[src/rtl/clock_pkg.sv]
// Shared definitions for the hh:mm:ss timekeeper.
// Field moduli, adjust-select encoding and BCD helper.
package clock_pkg;

    localparam int SEC_MOD = 60;
    localparam int MIN_MOD = 60;
    localparam int HR_MOD  = 24;

    typedef enum logic [1:0] {
        ADJ_NONE = 2'b00,
        ADJ_SEC  = 2'b01,
        ADJ_MIN  = 2'b10,
        ADJ_HR   = 2'b11
    } adj_sel_e;

    typedef struct packed {
        logic [3:0] tens;
        logic [3:0] units;
    } bcd_t;

    // Two-digit split of a small binary value (0..99).
    function automatic bcd_t bin_to_bcd(input logic [6:0] v);
        bcd_t r;
        r.tens  = 4'(v / 7'd10);
        r.units = 4'(v % 7'd10);
        return r;
    endfunction

endpackage

[src/rtl/mod_updown_counter.sv]
// Modulo-MOD up/down counter with direction-aware
// terminal flag for carry/borrow chaining.
module mod_updown_counter #(
    parameter int WIDTH = 6,
    parameter int MOD   = 60
) (
    input  logic             clk,
    input  logic             rst,
    input  logic             en,
    input  logic             up_down,
    output logic [WIDTH-1:0] value,
    output logic             terminal
);

    localparam logic [WIDTH-1:0] TOP = WIDTH'(MOD - 1);

    // Last value before wrap in the current direction.
    assign terminal = up_down ? (value == TOP)
                              : (value == '0);

    // Step one position, wrapping at either end.
    always_ff @(posedge clk) begin
        if (rst) begin
            value <= '0;
        end else if (en) begin
            if (up_down)
                value <= terminal ? '0 : value + 1'b1;
            else
                value <= terminal ? TOP : value - 1'b1;
        end
    end

endmodule

[src/rtl/timekeeper_hms.sv]
// Hours/minutes/seconds timekeeper with prescaler,
// field adjust, 12/24h display and hh:mm alarm.
module timekeeper_hms
    import clock_pkg::*;
#(
    parameter int TICK_DIV   = 100_000_000,
    parameter bit FORMAT_12H = 1'b0
) (
    input  logic       clk,
    input  logic       rst,
    input  logic       run,
    input  logic       up_down,
    input  logic [1:0] adj_sel,
    input  logic       adj_pulse,
    input  logic       alarm_en,
    input  logic [4:0] alarm_hours,
    input  logic [5:0] alarm_minutes,
    output logic [3:0] sec_units,
    output logic [2:0] sec_tens,
    output logic [3:0] min_units,
    output logic [2:0] min_tens,
    output logic [3:0] hr_units,
    output logic [1:0] hr_tens,
    output logic       pm,
    output logic       tick,
    output logic       alarm
);

    localparam int PW = (TICK_DIV > 1) ? $clog2(TICK_DIV) : 1;
    localparam logic [PW-1:0] PRE_MAX = PW'(TICK_DIV - 1);

    logic [PW-1:0] presc;
    logic          wrap;
    logic          sec_evt;
    adj_sel_e      sel_e;
    logic          adj_s;
    logic          adj_m;
    logic          adj_h;
    logic          adj_any;

    logic [5:0] sec;
    logic [5:0] min;
    logic [4:0] hr;
    logic       sec_term;
    logic       min_term;
    logic       hr_term;
    logic       en_sec;
    logic       en_min;
    logic       en_hr;

    logic [5:0] nxt_sec;
    logic [5:0] nxt_min;
    logic [4:0] nxt_hr;
    logic       alarm_hit;

    logic [4:0] hr_disp;
    bcd_t       sec_bcd;
    bcd_t       min_bcd;
    bcd_t       hr_bcd;
    logic       unused_bits;

    assign wrap  = run && (presc == PRE_MAX);
    assign sel_e = adj_sel_e'(adj_sel);

    // Prescaler: holds phase while run is low.
    always_ff @(posedge clk) begin
        if (rst)
            presc <= '0;
        else if (run)
            presc <= wrap ? '0 : presc + 1'b1;
    end

    // Decode the adjust request into one field strobe.
    always_comb begin
        adj_s = 1'b0;
        adj_m = 1'b0;
        adj_h = 1'b0;
        if (adj_pulse) begin
            unique case (1'b1)
                (sel_e == ADJ_SEC): adj_s = 1'b1;
                (sel_e == ADJ_MIN): adj_m = 1'b1;
                (sel_e == ADJ_HR):  adj_h = 1'b1;
                default: ;
            endcase
        end
    end

    assign adj_any = adj_s | adj_m | adj_h;

    // An adjust swallows a coincident second event.
    assign sec_evt = wrap & ~adj_any;

    assign en_sec = adj_s | sec_evt;
    assign en_min = adj_m | (sec_evt & sec_term);
    assign en_hr  = adj_h
                  | (sec_evt & sec_term & min_term);

    mod_updown_counter #(
        .WIDTH (6),
        .MOD   (SEC_MOD)
    ) u_sec (
        .clk      (clk),
        .rst      (rst),
        .en       (en_sec),
        .up_down  (up_down),
        .value    (sec),
        .terminal (sec_term)
    );

    mod_updown_counter #(
        .WIDTH (6),
        .MOD   (MIN_MOD)
    ) u_min (
        .clk      (clk),
        .rst      (rst),
        .en       (en_min),
        .up_down  (up_down),
        .value    (min),
        .terminal (min_term)
    );

    mod_updown_counter #(
        .WIDTH (5),
        .MOD   (HR_MOD)
    ) u_hr (
        .clk      (clk),
        .rst      (rst),
        .en       (en_hr),
        .up_down  (up_down),
        .value    (hr),
        .terminal (hr_term)
    );

    // Time that a counted second would produce.
    always_comb begin
        nxt_sec = sec;
        nxt_min = min;
        nxt_hr  = hr;
        if (up_down) begin
            nxt_sec = sec_term ? 6'd0 : sec + 6'd1;
            if (sec_term) begin
                nxt_min = min_term ? 6'd0 : min + 6'd1;
                if (min_term)
                    nxt_hr = hr_term ? 5'd0 : hr + 5'd1;
            end
        end else begin
            nxt_sec = sec_term ? 6'd59 : sec - 6'd1;
            if (sec_term) begin
                nxt_min = min_term ? 6'd59 : min - 6'd1;
                if (min_term)
                    nxt_hr = hr_term ? 5'd23 : hr - 5'd1;
            end
        end
    end

    assign alarm_hit = alarm_en
                    && (nxt_sec == 6'd0)
                    && (nxt_min == alarm_minutes)
                    && (nxt_hr == alarm_hours);

    // Event strobes land together with the new time.
    always_ff @(posedge clk) begin
        if (rst) begin
            tick  <= 1'b0;
            alarm <= 1'b0;
        end else begin
            tick  <= sec_evt;
            alarm <= sec_evt & alarm_hit;
        end
    end

    // Hour value as shown in the selected format.
    always_comb begin
        hr_disp = hr;
        pm      = 1'b0;
        if (FORMAT_12H) begin
            pm      = (hr >= 5'd12);
            hr_disp = pm ? hr - 5'd12 : hr;
            if (hr_disp == 5'd0)
                hr_disp = 5'd12;
        end
    end

    assign sec_bcd = bin_to_bcd(7'(sec));
    assign min_bcd = bin_to_bcd(7'(min));
    assign hr_bcd  = bin_to_bcd(7'(hr_disp));

    assign sec_units = sec_bcd.units;
    assign sec_tens  = sec_bcd.tens[2:0];
    assign min_units = min_bcd.units;
    assign min_tens  = min_bcd.tens[2:0];
    assign hr_units  = hr_bcd.units;
    assign hr_tens   = hr_bcd.tens[1:0];

    assign unused_bits = ^{sec_bcd.tens[3],
                           min_bcd.tens[3],
                           hr_bcd.tens[3:2]};

endmodule
[config.mk]
export PLATFORM = asap7
export DESIGN_NAME = timekeeper_hms
export DESIGN_NICKNAME = d
export VERILOG_FILES = /design/src/rtl/clock_pkg.sv /design/src/rtl/mod_updown_counter.sv /design/src/rtl/timekeeper_hms.sv
export SDC_FILE = /design/constraint.sdc
export NUM_CORES = 1
export LEC_CHECK = 0
export BUFFER_PORTS_ARGS = -buffer_cell BUFx2_ASAP7_75t_R
export CAP_MARGIN = 0
export CORE_MARGIN = 1.5
export CORE_UTILIZATION = 55
export CORNER = WC
export CTS_BUF_LIST = BUFx8_ASAP7_75t_R
export CTS_CLUSTER_SIZE = 25
export DETAILED_ROUTE_END_ITERATION = 12
export HOLD_SLACK_MARGIN = 3.0
export PLACE_DENSITY = 0.81
export SLEW_MARGIN = 20
export SYNTH_ARGS = -nofsm -noshare
export SYNTH_HDL_FRONTEND = slang
export SYNTH_SLANG_ARGS = --single-unit
[constraint.sdc]
# times in ps, capacitances in fF
create_clock -name clk -period 680 [get_ports clk]
set_input_delay 68 -clock clk [delete_from_list [all_inputs] [get_ports clk]]
set_output_delay 68 -clock clk [all_outputs]
set_load 2 [all_outputs]
==> parameters.txt, run 1 <==
Parameter                              Value

Status
  Run status    finished clean

Min path
  Startpoint of the worst hold path    rst
  Worst hold-check path type    in2reg

Synthesis
  Yosys warns    1
  Commonest register cell after synthesis    DFFHQNx1
  Fraction of registers with async set/reset    0%
  Post-Synthesis Cell Area    about 56 µm²
  Count of different cell masters after synthesis    42
  Post-synthesis average cell area    between 0.1 and 0.15 µm²
  Main combinational cell family by area after synthesis    simple AND/OR/NAND/NOR gates
  Adder and majority cell fraction of the synthesized area    0.7090%
  Share of the synthesized area in compound gates (AO/OA/AOI/OAI)    22.58%
  Synthesized net count    between 400 and 500
  Flip-flop and latch count after synthesis    46
  Cell count after synthesis    approximately 470
  XOR/XNOR Fraction of Synth Area    around a tenth
  Area share of and/or/nand/nor cells after synthesis    between 30% and 40%
  Fraction of the yosys area taken by sequential cells    approximately 24%

Pwr
  Worst supply voltage drop on vdd    about 1.5 mV
  Static power due to leakage    758.3 nW
  Total power per unit cell area    between 2000 and 3000 nW/µm²

Setup path
  Library cell appearing most often on the critical path    OR3x1
  Source of the critical timing path    presc[2]
  Combined buffer and inverter count along the critical path    1
  Crit path capture type    flip-flop
  Startpoint-to-endpoint class of the critical path    reg2reg
  Worst path slowest cell    OR5x2
  Family of cells with the greatest summed delay on the critical path    simple AND/OR/NAND/NOR gates
  Reg-to-reg startpoint    presc[2]
  Data required, critical path    about 730 ps
  Biggest fanout along the worst timing path    7
  Type of element launching the critical path    flip-flop
  Data arrival at the endpoint of the critical path    between 600 and 700 ps
  Delay of the slowest cell on the worst path    about 110 ps
  Sequence of cells on the critical path    OR3x1 > OR5x2 > OR4x1 > BUFx2 > OR3x1 > OR3x1 > XOR2x2 > AND2x2

Drt
  Routed Wire Length    about 1000 µm
  Total iterations of the first detailed-routing run    3
  Length of routed wiring on M2    407 µm
  Remaining design rule violation count    0
  M4 WL    between 80 and 90 µm
  Routed vias    between 4000 and 5000
  Vias per inst    7.552
  Routed M3 length    ~510 µm
  DRT iter0 DRCs    between 100 and 150
  Number of nets still failing antenna checks after routing    0
  Wire length per cell    around 1.9 µm

Clocking
  Clock transition at the register clock pins on the worst setup and hold paths after CTS    about 28 ps
  Clock root cell    BUFx8
  Maximum level of the CTS H-tree    2
  Worst skew pair latency    71 ps
  Hold buffer count at cts    0
  Longest Clk Path Bufs    2
  CTS Buf Count    5
  Number of buffers inserted by post-CTS setup repair    0
  Number of gates given a new drive strength after cts    0
  TritonCTS Sinks    46
  TritonCTS clock tree    done

Floorplan
  Placement row count    36
  Boundary pin count    42
  Die height    around 13 µm
  Horizontal die dimension    roughly 13 µm
  Floorplan core area    97.10 µm²
  Area of the die    roughly 170 µm²
  Effective utilization at floorplan    between 50% and 60%

Timing
  Setup TNS after final layout    0 ps
  Hold Violations, Final    0
  Part of the cycle the worst path needs    around nine tenths
  Setup violation total in the final timing report    0
  Unrepaired setup endpoints after global routing    false
  Max Clk Rate    between 1.5 and 2 GHz
  Smallest hold slack    slightly below 30 ps
  Worst-case clock skew    roughly 5.7 ps
  Total count of max-transition violations in the final report    0
  Time the final worst path needs with I/O delays and setup    ~610 ps
  Worst-case headroom to the max-slew limit    49.20%
  Worst slew pin tran    ~160 ps

Cells and area
  Area used by multi-input combinational logic    around 37 µm²
  Final net count    around 500
  Number of inserted filler cells in the final layout    approximately 500
  FF+latch area    approximately 13 µm²
  Share of cells above drive strength 1    about two fifths
  Diode count    0
  Non-Filler Cell Area, Final    approximately 60 µm²
  Synthesis-to-finish area growth    7.562%
  Final standard cell count with taps included and fillers excluded    roughly 560

Global route
  Pin count of the biggest net entering global routing    20
  Via count of the first global-routing pass    approximately 3800
  Global-route wire length before repair    around 1700 µm
  Overall routing resource usage    around 7.5%
  Overall overflow remaining after global route    0

Place
  Final GP Congestion    0.5550
  Number of buffer cells added on primary ports    40
  Dpl hpwl    790.4 µm
  Placed cell count    between 500 and 600
  Instance area at placement    a little under 60 µm²

Run
  Total of max-cap violations    0
[cells in the final DEF (no fill, tap or decap), drive strengths merged, types with 2 or more instances in the layout]
master,n
OAI21,16
MAJ,3
BUF,58
NAND2,30
AO21,21
DFFHQN,46
AOI22,2
OR3,35
AOI21,9
XOR2,14
OR5,3
OA211,20
AO221,2
NOR3,2
INV,35
AOI211,5
OR4,17
NAND3,2
OA21,15
AND4,13
OAI22,5
AND2,34
AND5,6
AND3,32
XNOR2,23
NOR2,18
AO32,6
OR2,7
[power by group]
group,internal (W),switching (W)
Sequential,0.0000654,0.00000363
Combinational,0.0000241,0.0000242
Clock,0.0000217,0.0000236
Total,0.000111,0.0000514
[cell families after synthesis]
| kind of cell | Yosys count |
|---|---|
| buffers and inverters | 75 |
| XOR/XNOR | 37 |
| other | 1 |
| adder cells (fa/ha/maj) | 3 |
| AND/OR/NAND/NOR | 199 |
| flip-flops | 46 |
| AO/OA/AOI/OAI | 106 |
[final cells by class]
class	instances	area share [%]
Inverter	33	2.441
Timing Repair Buffer	53	6.470
Sequential cell	46	22.46
Tie cell	1	0.07324
Clock buffer	5	1.465
Clock inverter	3	0.8301
Tap cell	72	3.516
Multi-Input combinational cell	345	62.74
[flip-flops by register name, summed over array words and instances, names as in the netlist]
name and flops:
u_min.value 6, u_sec.value 6, alarm 1, presc 27, tick 1, u_hr.value 5
[synthesized netlist by cell type (2+ instances only)]
library cell | count | area, µm²
NAND2x1 | 30 | 2.624
NAND3x1 | 2 | 0.3208
MAJx2 | 3 | 0.3937
AO32x1 | 6 | 0.6998
OAI21x1 | 16 | 1.866
AO221x1 | 2 | 0.2916
OA21x2 | 15 | 1.531
NOR2x1 | 18 | 1.575
BUFx2 | 41 | 2.989
AND4x1 | 13 | 1.327
NOR3x1 | 2 | 0.3208
AOI211x1 | 5 | 0.8748
OAI22x1 | 5 | 0.7290
DFFHQNx1 | 46 | 13.41
AND3x1 | 30 | 2.624
OR3x1 | 34 | 2.974
AND2x2 | 33 | 2.887
AND3x2 | 2 | 0.2041
OR2x2 | 5 | 0.4374
OR5x1 | 2 | 0.2333
AOI22x1 | 2 | 0.2916
AO21x1 | 21 | 1.837
XOR2x2 | 14 | 2.245
OR4x1 | 15 | 1.531
AND5x1 | 6 | 0.6998
AOI21x1 | 9 | 1.050
XNOR2x2 | 23 | 3.689
OA211x2 | 20 | 2.333
INVx1 | 32 | 1.400
OR4x2 | 2 | 0.2333
OR2x4 | 2 | 0.2333
[stage by stage]
stage               util (%)  power (W)  setup WS (ps)
finish                 61.50  0.0001634          71.81
global route           61.50  0.0001679          56.36
CTS                    61.50  0.0001638          71.86
detailed placement     60.09  0.0001200          69.23
global placement       60.09  0.0001196          77.56
floorplan                  -  0.0001132          66.17
[layer usage]
layer | share of wire, % | GRT usage [%]
M7 | 0 | 0
M6 | 0 | 0
M3 | 49 | 15.08
M5 | 3.9 | 2.217
M2 | 39 | 17.48
M4 | 8.1 | 1.517
[path summary, 6_finish.rpt]
| check | to | slack [ps] | cells after the start |
|---|---|---|---|
| hold / removal | u_min.value[4] | 29 | 2 |
| setup reg to reg | presc[20] | 72 | 8 |
| hold reg to reg | presc[5] | 98 | 2 |
| setup / recovery | presc[20] | 72 | 8 |
No activity file was read; power rests on OpenSTA's default activity.
==> run 2: changes to the inputs <==
RECOVER_POWER = 100   (was not set)
==> run 2 against run 1 <==
  * Combinational power hardly changed
  * Clock-buffer cell count stayed put
  * Global-route usage is the same
  * Core utilization about the same
  * Critical endpoint unchanged
  * First-iteration DRC count did not move
  * Final cell count did not move
  * Register-to-register slack barely moved
==> parameters.txt, run 2 (same netlist as run 1, synthesis figures left out) <==
Parameter                              Value

Status
  Run status    finished clean

Setup path
  Delay of the slowest cell on the worst path    106 ps
  Family of cells with the greatest summed delay on the critical path    simple AND/OR/NAND/NOR gates
  Data arrival at the endpoint of the critical path    between 600 and 700 ps
  Sequence of cells on the critical path    OR3x1 > OR5x2 > OR4x1 > BUFx2 > OR3x1 > OR3x1 > XOR2x2 > AND2x2
  Combined buffer and inverter count along the critical path    1
  Library cell appearing most often on the critical path    OR3x1
  Crit path capture type    flip-flop
  Worst path slowest cell    OR5x2
  Data required, critical path    between 700 and 800 ps
  Biggest fanout along the worst timing path    7
  Type of element launching the critical path    flip-flop
  Startpoint-to-endpoint class of the critical path    reg2reg

Place
  Dpl hpwl    a little under 800 µm
  Final GP Congestion    between 0.5 and 0.6
  Number of buffer cells added on primary ports    40
  Placed cell count    550

Cells and area
  Final net count    a little over 500
  Synthesis-to-finish area growth    7.536%
  Register containing the most flip-flops in the final layout    presc
  Commonest non-fill, non-tap cell in the layout    BUFx2
  Highest-count cells in the layout ignoring fill and taps    BUFx2 (53), DFFHQNx1 (46), OR3x1 (34)
  Share of cells above drive strength 1    about two fifths
  Final standard cell count with taps included and fillers excluded    roughly 560
  Flip-flop count of the largest register, all copies and words added    27
  Largest registers    presc x27, u_min.value x6, u_sec.value x6
  Diode count    0

Pwr
  Total Power Consumption    ~0.00016 W
  Static power due to leakage    about 760 nW
  Worst supply voltage drop on vdd    between 1 and 1.5 mV
  Total power per unit cell area    about 2700 nW/µm²

Floorplan
  Boundary pin count    42
  Die height    ~13 µm
  Horizontal die dimension    13.05 µm
  Floorplan core area    around 97 µm²
  Area of the die    around 170 µm²
  Effective utilization at floorplan    between 50% and 60%
  Placement row count    36

Drt
  Wire length per cell    approximately 1.9 µm
  Routed vias    around 4200
  Number of nets still failing antenna checks after routing    0
  Total iterations of the first detailed-routing run    3
  Routed Wire Length    ~1000 µm
  Vias per inst    around 7.6
  DRT iter0 DRCs    between 100 and 150
  Remaining design rule violation count    0

Global route
  Overall routing resource usage    around 7.5%
  Overall overflow remaining after global route    0
  Global-route wire length before repair    about 1700 µm
  Pin count of the biggest net entering global routing    20
  Via count of the first global-routing pass    3769

Clocking
  Hold buffer count at cts    0
  Number of gates given a new drive strength after cts    0
  Maximum level of the CTS H-tree    2
  Clock root cell    BUFx8
  TritonCTS Sinks    between 40 and 50
  Longest Clk Path Bufs    2
  Clock transition at the register clock pins on the worst setup and hold paths after CTS    28 ps
  CTS Buf Count    5
  Number of buffers inserted by post-CTS setup repair    0
  Worst skew pair latency    71 ps
  TritonCTS clock tree    done

Run
  Total of max-cap violations    0

Timing
  Worst-case clock skew    around 5.7 ps
  Worst-case headroom to the max-slew limit    49.20%
  Time the final worst path needs with I/O delays and setup    608.2 ps
  Max Clk Rate    about 1.6 GHz
  Part of the cycle the worst path needs    89.44%
  Total count of max-transition violations in the final report    0
  Unrepaired setup endpoints after global routing    false
  Setup TNS after final layout    0 ps
  Smallest hold slack    ~29 ps
  Worst slew pin tran    approximately 160 ps
  Setup violation total in the final timing report    0
  Hold Violations, Final    0

Min path
  Worst hold-check path type    in2reg
run 2: cell count changes in the layout (fill, tap and decap cells not counted):
cell   before  now
INVx1      32   33
INVx2       1    0
run 2: stage by stage:
stage | area (µm²) | util, % | setup WS [ps]
6_report | 59.71 | 61.49 | 71.81
5_1_grt | 59.71 | 61.49 | 56.36
4_1_cts | 59.72 | 61.50 | 71.86
3_5_place_dp | 58.35 | 60.09 | 69.23
3_3_place_gp | 58.35 | 60.09 | 77.56
2_1_floorplan | 55.52 | - | 66.17
run 2: routing by layer:
metal | routed length [µm] | vias to the layer above | GRT usage (%)
M1 | - | 1682 | -
M2 | 407 | 2257 | 17.48
M3 | 505 | 234 | 15.08
M4 | 84 | 41 | 1.517
M5 | 41 | 0 | 2.217
M6 | 0 | 0 | 0
M7 | 0 | - | 0
run 2: worst register-to-register path, stage by stage (launching register included):
cell and delay (ps):
DFFHQNx1 98, OR3x1 56, OR5x2 106, OR4x1 70, BUFx2 46, OR3x1 66, OR3x1 67, XOR2x2 57
AND2x2 28
run 2: final cells by class:
cell class	instances	area, µm²
tie	1	0.04374
multi-input combinational	345	37.47
sequential	46	13.41
clock buffer	5	0.8748
timing repair buffer	53	3.864
tap	72	2.100
inverter	33	1.443
clock inverter	3	0.4957
fill	500	37.40
run 2: worst paths after layout:
check           start             end  slack [ps]  cells after the start
max          presc[2]       presc[20]          72                      8
min               rst  u_min.value[4]          29                      2
max reg2reg  presc[2]       presc[20]          72                      8
min reg2reg  presc[5]        presc[5]          98                      2
run 2: report_power, final:
| group | switching (W) | leakage, nW | total [W] | internal [W] |
|---|---|---|---|---|
| registers | 0.00000361 | 118 | 0.0000691 | 0.0000654 |
| logic | 0.0000242 | 618 | 0.0000489 | 0.0000241 |
| clock network | 0.0000236 | 21.2 | 0.0000454 | 0.0000217 |
| total | 0.0000514 | 757 | 0.000163 | 0.000111 |
==> run 3: changes to the inputs <==
ABC_AREA = 1   (was not set)
PLACE_DENSITY = 0.8   (was 0.81)
==> run 3 against run 2 <==
  * Non-clock buffer count decreased by 5
  * Wire length increased by 8.5%
  * Hold slack better by 31 ps
  * Design area up 15%
  * Critical path depth rose by 3
  * Sequential share of layout area is 2.9 points lower
  * Combinational power up 16%
  * Power increased by 1.9%
  * Die area grew 12%
  * Largest cell class unchanged
  * Highest routed layer unchanged
==> parameters.txt, run 3 <==
Parameter                              Value

Status
  Run status    finished clean

Clocking
  Clock root cell    BUFx8
  Longest Clk Path Bufs    2
  Maximum level of the CTS H-tree    2
  CTS Buf Count    5
  TritonCTS Sinks    46
  Worst skew pair latency    between 70 and 80 ps
  Clock transition at the register clock pins on the worst setup and hold paths after CTS    roughly 25 ps
  TritonCTS clock tree    done
  Hold buffer count at cts    0

Drt
  M4 WL    slightly below 80 µm
  Total iterations of the first detailed-routing run    3
  Number of nets still failing antenna checks after routing    0
  Vias per inst    approximately 6.7
  Wire length per cell    around 1.6 µm
  Remaining design rule violation count    0
  Routed Wire Length    1127 µm
  DRT iter0 DRCs    58
  Length of routed wiring on M2    around 440 µm
  Routed vias    approximately 4600
  Routed M3 length    586 µm

Synthesis
  Top-count cell post-synth    INVx1
  Leading cell types by count after synthesis    INVx1 (84), NAND2x1 (77), NOR2x1 (67)
  Cell count after synthesis    583
  Post-Synthesis Cell Area    between 60 and 70 µm²
  Fraction of the yosys area taken by sequential cells    about 21%
  Fraction of registers with async set/reset    0%
  Yosys warns    1
  Synth top area share    between 20% and 30%
  Commonest register cell after synthesis    DFFHQNx1
  Count of different cell masters after synthesis    37
  Post-synthesis average cell area    0.1107 µm²
  Synthesized net count    ~600
  Leading cell types by total area after synthesis    DFFHQNx1 (21%), NAND2x1 (10%), NOR2x1 (9.1%)
  Yosys top cell by area    DFFHQNx1
  Flip-flop and latch count after synthesis    46

Pwr
  Total power per unit cell area    roughly 2400 nW/µm²
  Worst supply voltage drop on vdd    approximately 1.3 mV
  Static power due to leakage    around 810 nW

Timing
  Worst-case headroom to the max-slew limit    between 20% and 30%
  Worst-case clock skew    4.447 ps
  Setup TNS after final layout    0 ps
  Part of the cycle the worst path needs    96.59%
  Max Clk Rate    1.522 GHz
  Setup violation total in the final timing report    0
  Hold Violations, Final    0
  Smallest hold slack    between 50 and 60 ps
  Time the final worst path needs with I/O delays and setup    ~660 ps
  Unrepaired setup endpoints after global routing    false
  Worst slew pin tran    234.7 ps
  Total count of max-transition violations in the final report    0

Global route
  Via count of the first global-routing pass    approximately 4300
  Overall overflow remaining after global route    0
  Global-route wire length before repair    between 1500 and 2000 µm
  Overall routing resource usage    about 7.2%
  Pin count of the biggest net entering global routing    15

Setup path
  Family of cells with the greatest summed delay on the critical path    simple AND/OR/NAND/NOR gates
  Reg-to-reg startpoint    u_min.value[2]
  Sequence of cells on the critical path    BUFx2 > AND3x1 > INVx1 > OAI21x1 > XOR2x2 > NOR2x2 > OR2x6 > NAND2x2 > NAND2x1 > NAND2x2 > BUFx2
  Delay of the slowest cell on the worst path    between 100 and 150 ps
  Crit path capture type    output port
  Number of cells on the worst reg-to-reg path    12
  Combined buffer and inverter count along the critical path    3
  Biggest fanout along the worst timing path    8
  Data required, critical path    612 ps
  Setup slack of the worst register-to-register path    approximately 55 ps
  Type of element launching the critical path    flip-flop
  Data arrival at the endpoint of the critical path    589 ps
  Worst path slowest cell    DFFHQNx1
  Worst R2R End    alarm
  Startpoint-to-endpoint class of the critical path    reg2out

Cells and area
  Synthesis-to-finish area growth    5.965%
  Largest registers    presc x27, u_min.value x6, u_sec.value x6
  Register containing the most flip-flops in the final layout    presc
  Highest-count cells in the layout ignoring fill and taps    INVx1 (85), NAND2x1 (78), NOR2x1 (68)
  Commonest non-fill, non-tap cell in the layout    INVx1
  Final core area utilization    around 60%
  Diode count    0
  Number of inserted filler cells in the final layout    slightly above 600
  Final net count    627
  Flip-flop count of the largest register, all copies and words added    27
  Share of cells above drive strength 1    between 20% and 30%

Floorplan
  Area of the die    191.3 µm²
  Floorplan core area    113.7 µm²
  Die height    about 14 µm
  Effective utilization at floorplan    56.74%
  Boundary pin count    42
  Horizontal die dimension    13.83 µm
  Placement row count    39

Min path
  Startpoint of the worst hold path    run
  Worst Hold Endpoint    presc[25]
  Cell depth of the worst min-delay path    3
  Worst hold-check path type    in2reg

Place
  Dpl hpwl    roughly 940 µm
  Final GP Congestion    roughly 0.51
  Number of buffer cells added on primary ports    40

Run
  Total of max-cap violations    0
## run 3: changes by cell type after synthesis, sizes merged, moves of 7 or more
cell | previous run | this run
XNOR2 | 23 | 3
NOR3 | 2 | 9
OR4 | 17 | 0
OAI21 | 16 | 37
AOI21 | 9 | 42
INV | 33 | 88
NAND2 | 30 | 82
BUF | 42 | 30
OR3 | 35 | 3
NAND3 | 2 | 14
OA211 | 20 | 7
NOR2 | 18 | 71
## run 3: report_power, final
part | switching (W) | internal (W)
Clock | 0.0000210 | 0.0000202
Sequential | 0.00000308 | 0.0000651
Combinational | 0.0000326 | 0.0000236
Total | 0.0000567 | 0.000109
## run 3: cell families (layout without fill, tap and decap cells)
| kind of cell | count (synthesis) | in the layout | synth area share [%] |
|---|---|---|---|
| xor gates and xnor gates | 23 | 23 | 5.739 |
| other | 1 | 1 | 0.06778 |
| buffers and inverters | 118 | 143 | 10.62 |
| DFF | 46 | 46 | 20.79 |
| and+or+nand+nor | 259 | 259 | 39.02 |
| AOI/OAI and AO/OA | 136 | 136 | 23.77 |
## run 3: timing repair
action                                  in CTS  in global routing
endpoints found under the setup margin       0                  2
resized for setup                            0                  0
setup buffers                                0                  3
## run 3: worst max-delay path by stage
stage              startpoint            to  slack (ps)  cells after the start
2_1_floorplan  u_min.value[5]  min_units[2]         127                     12
6_report       u_min.value[4]  min_units[2]          23                     11
5_1_grt        u_min.value[4]  min_units[2]           3                     11
3_3_place_gp   u_min.value[5]  min_units[2]         101                     13
4_1_cts        u_min.value[5]  min_units[2]          12                     13
3_5_place_dp   u_min.value[5]  min_units[2]          90                     13
## run 3: metal layers
metal / global-route usage [%] / share of wire [%] / up-vias
M1: - / - / 1912
M2: 16.43 / 39 / 2469
M3: 15.61 / 52 / 194
M5: 1.321 / 2.2 / 0
M6: 0 / 0 / 0
M4: 1.429 / 6.8 / 35
M7: 0 / 0 / -
## run 3: through the flow
stage / setup slack, ps / cells / cell area, µm² / power, W
floorplan: 126.8 / 583 / 64.53 / 0.0001206
global placement: 101.3 / 676 / 67.30 / 0.0001268
detailed placement: 89.84 / 676 / 67.30 / 0.0001277
CTS: 11.60 / 683 / 68.29 / 0.0001670
global route: 2.755 / 686 / 68.38 / 0.0001720
finish: 23.16 / 686 / 68.38 / 0.0001665
## run 3: area by class of cell
| class | instances | area [µm²] | area share [%] |
|---|---|---|---|
| well taps | 78 | 2.274 | 3.326 |
| multi-input cells | 418 | 44.10 | 64.50 |
| tie cells | 1 | 0.04374 | 0.06397 |
| clock inverters | 2 | 0.1166 | 0.1706 |
| repair buffers | 48 | 3.499 | 5.117 |
| inverters | 88 | 4.053 | 5.928 |
| flip-flops and latches | 46 | 13.41 | 19.62 |
| clock buffers | 5 | 0.8748 | 1.279 |
## run 3: worst reg2reg max path, stage delays in order, from the launching register on
cell and delay, ps:
DFFHQNx1 135, INVx1 84, NOR2x1 31, NAND2x1 20
OAI21x1 41, OAI21x1 49, NOR2x1 70, INVx1 43
NAND2x1 33, AND3x1 47, NOR2x1 21, NAND2x1 21
NOR3x1 24
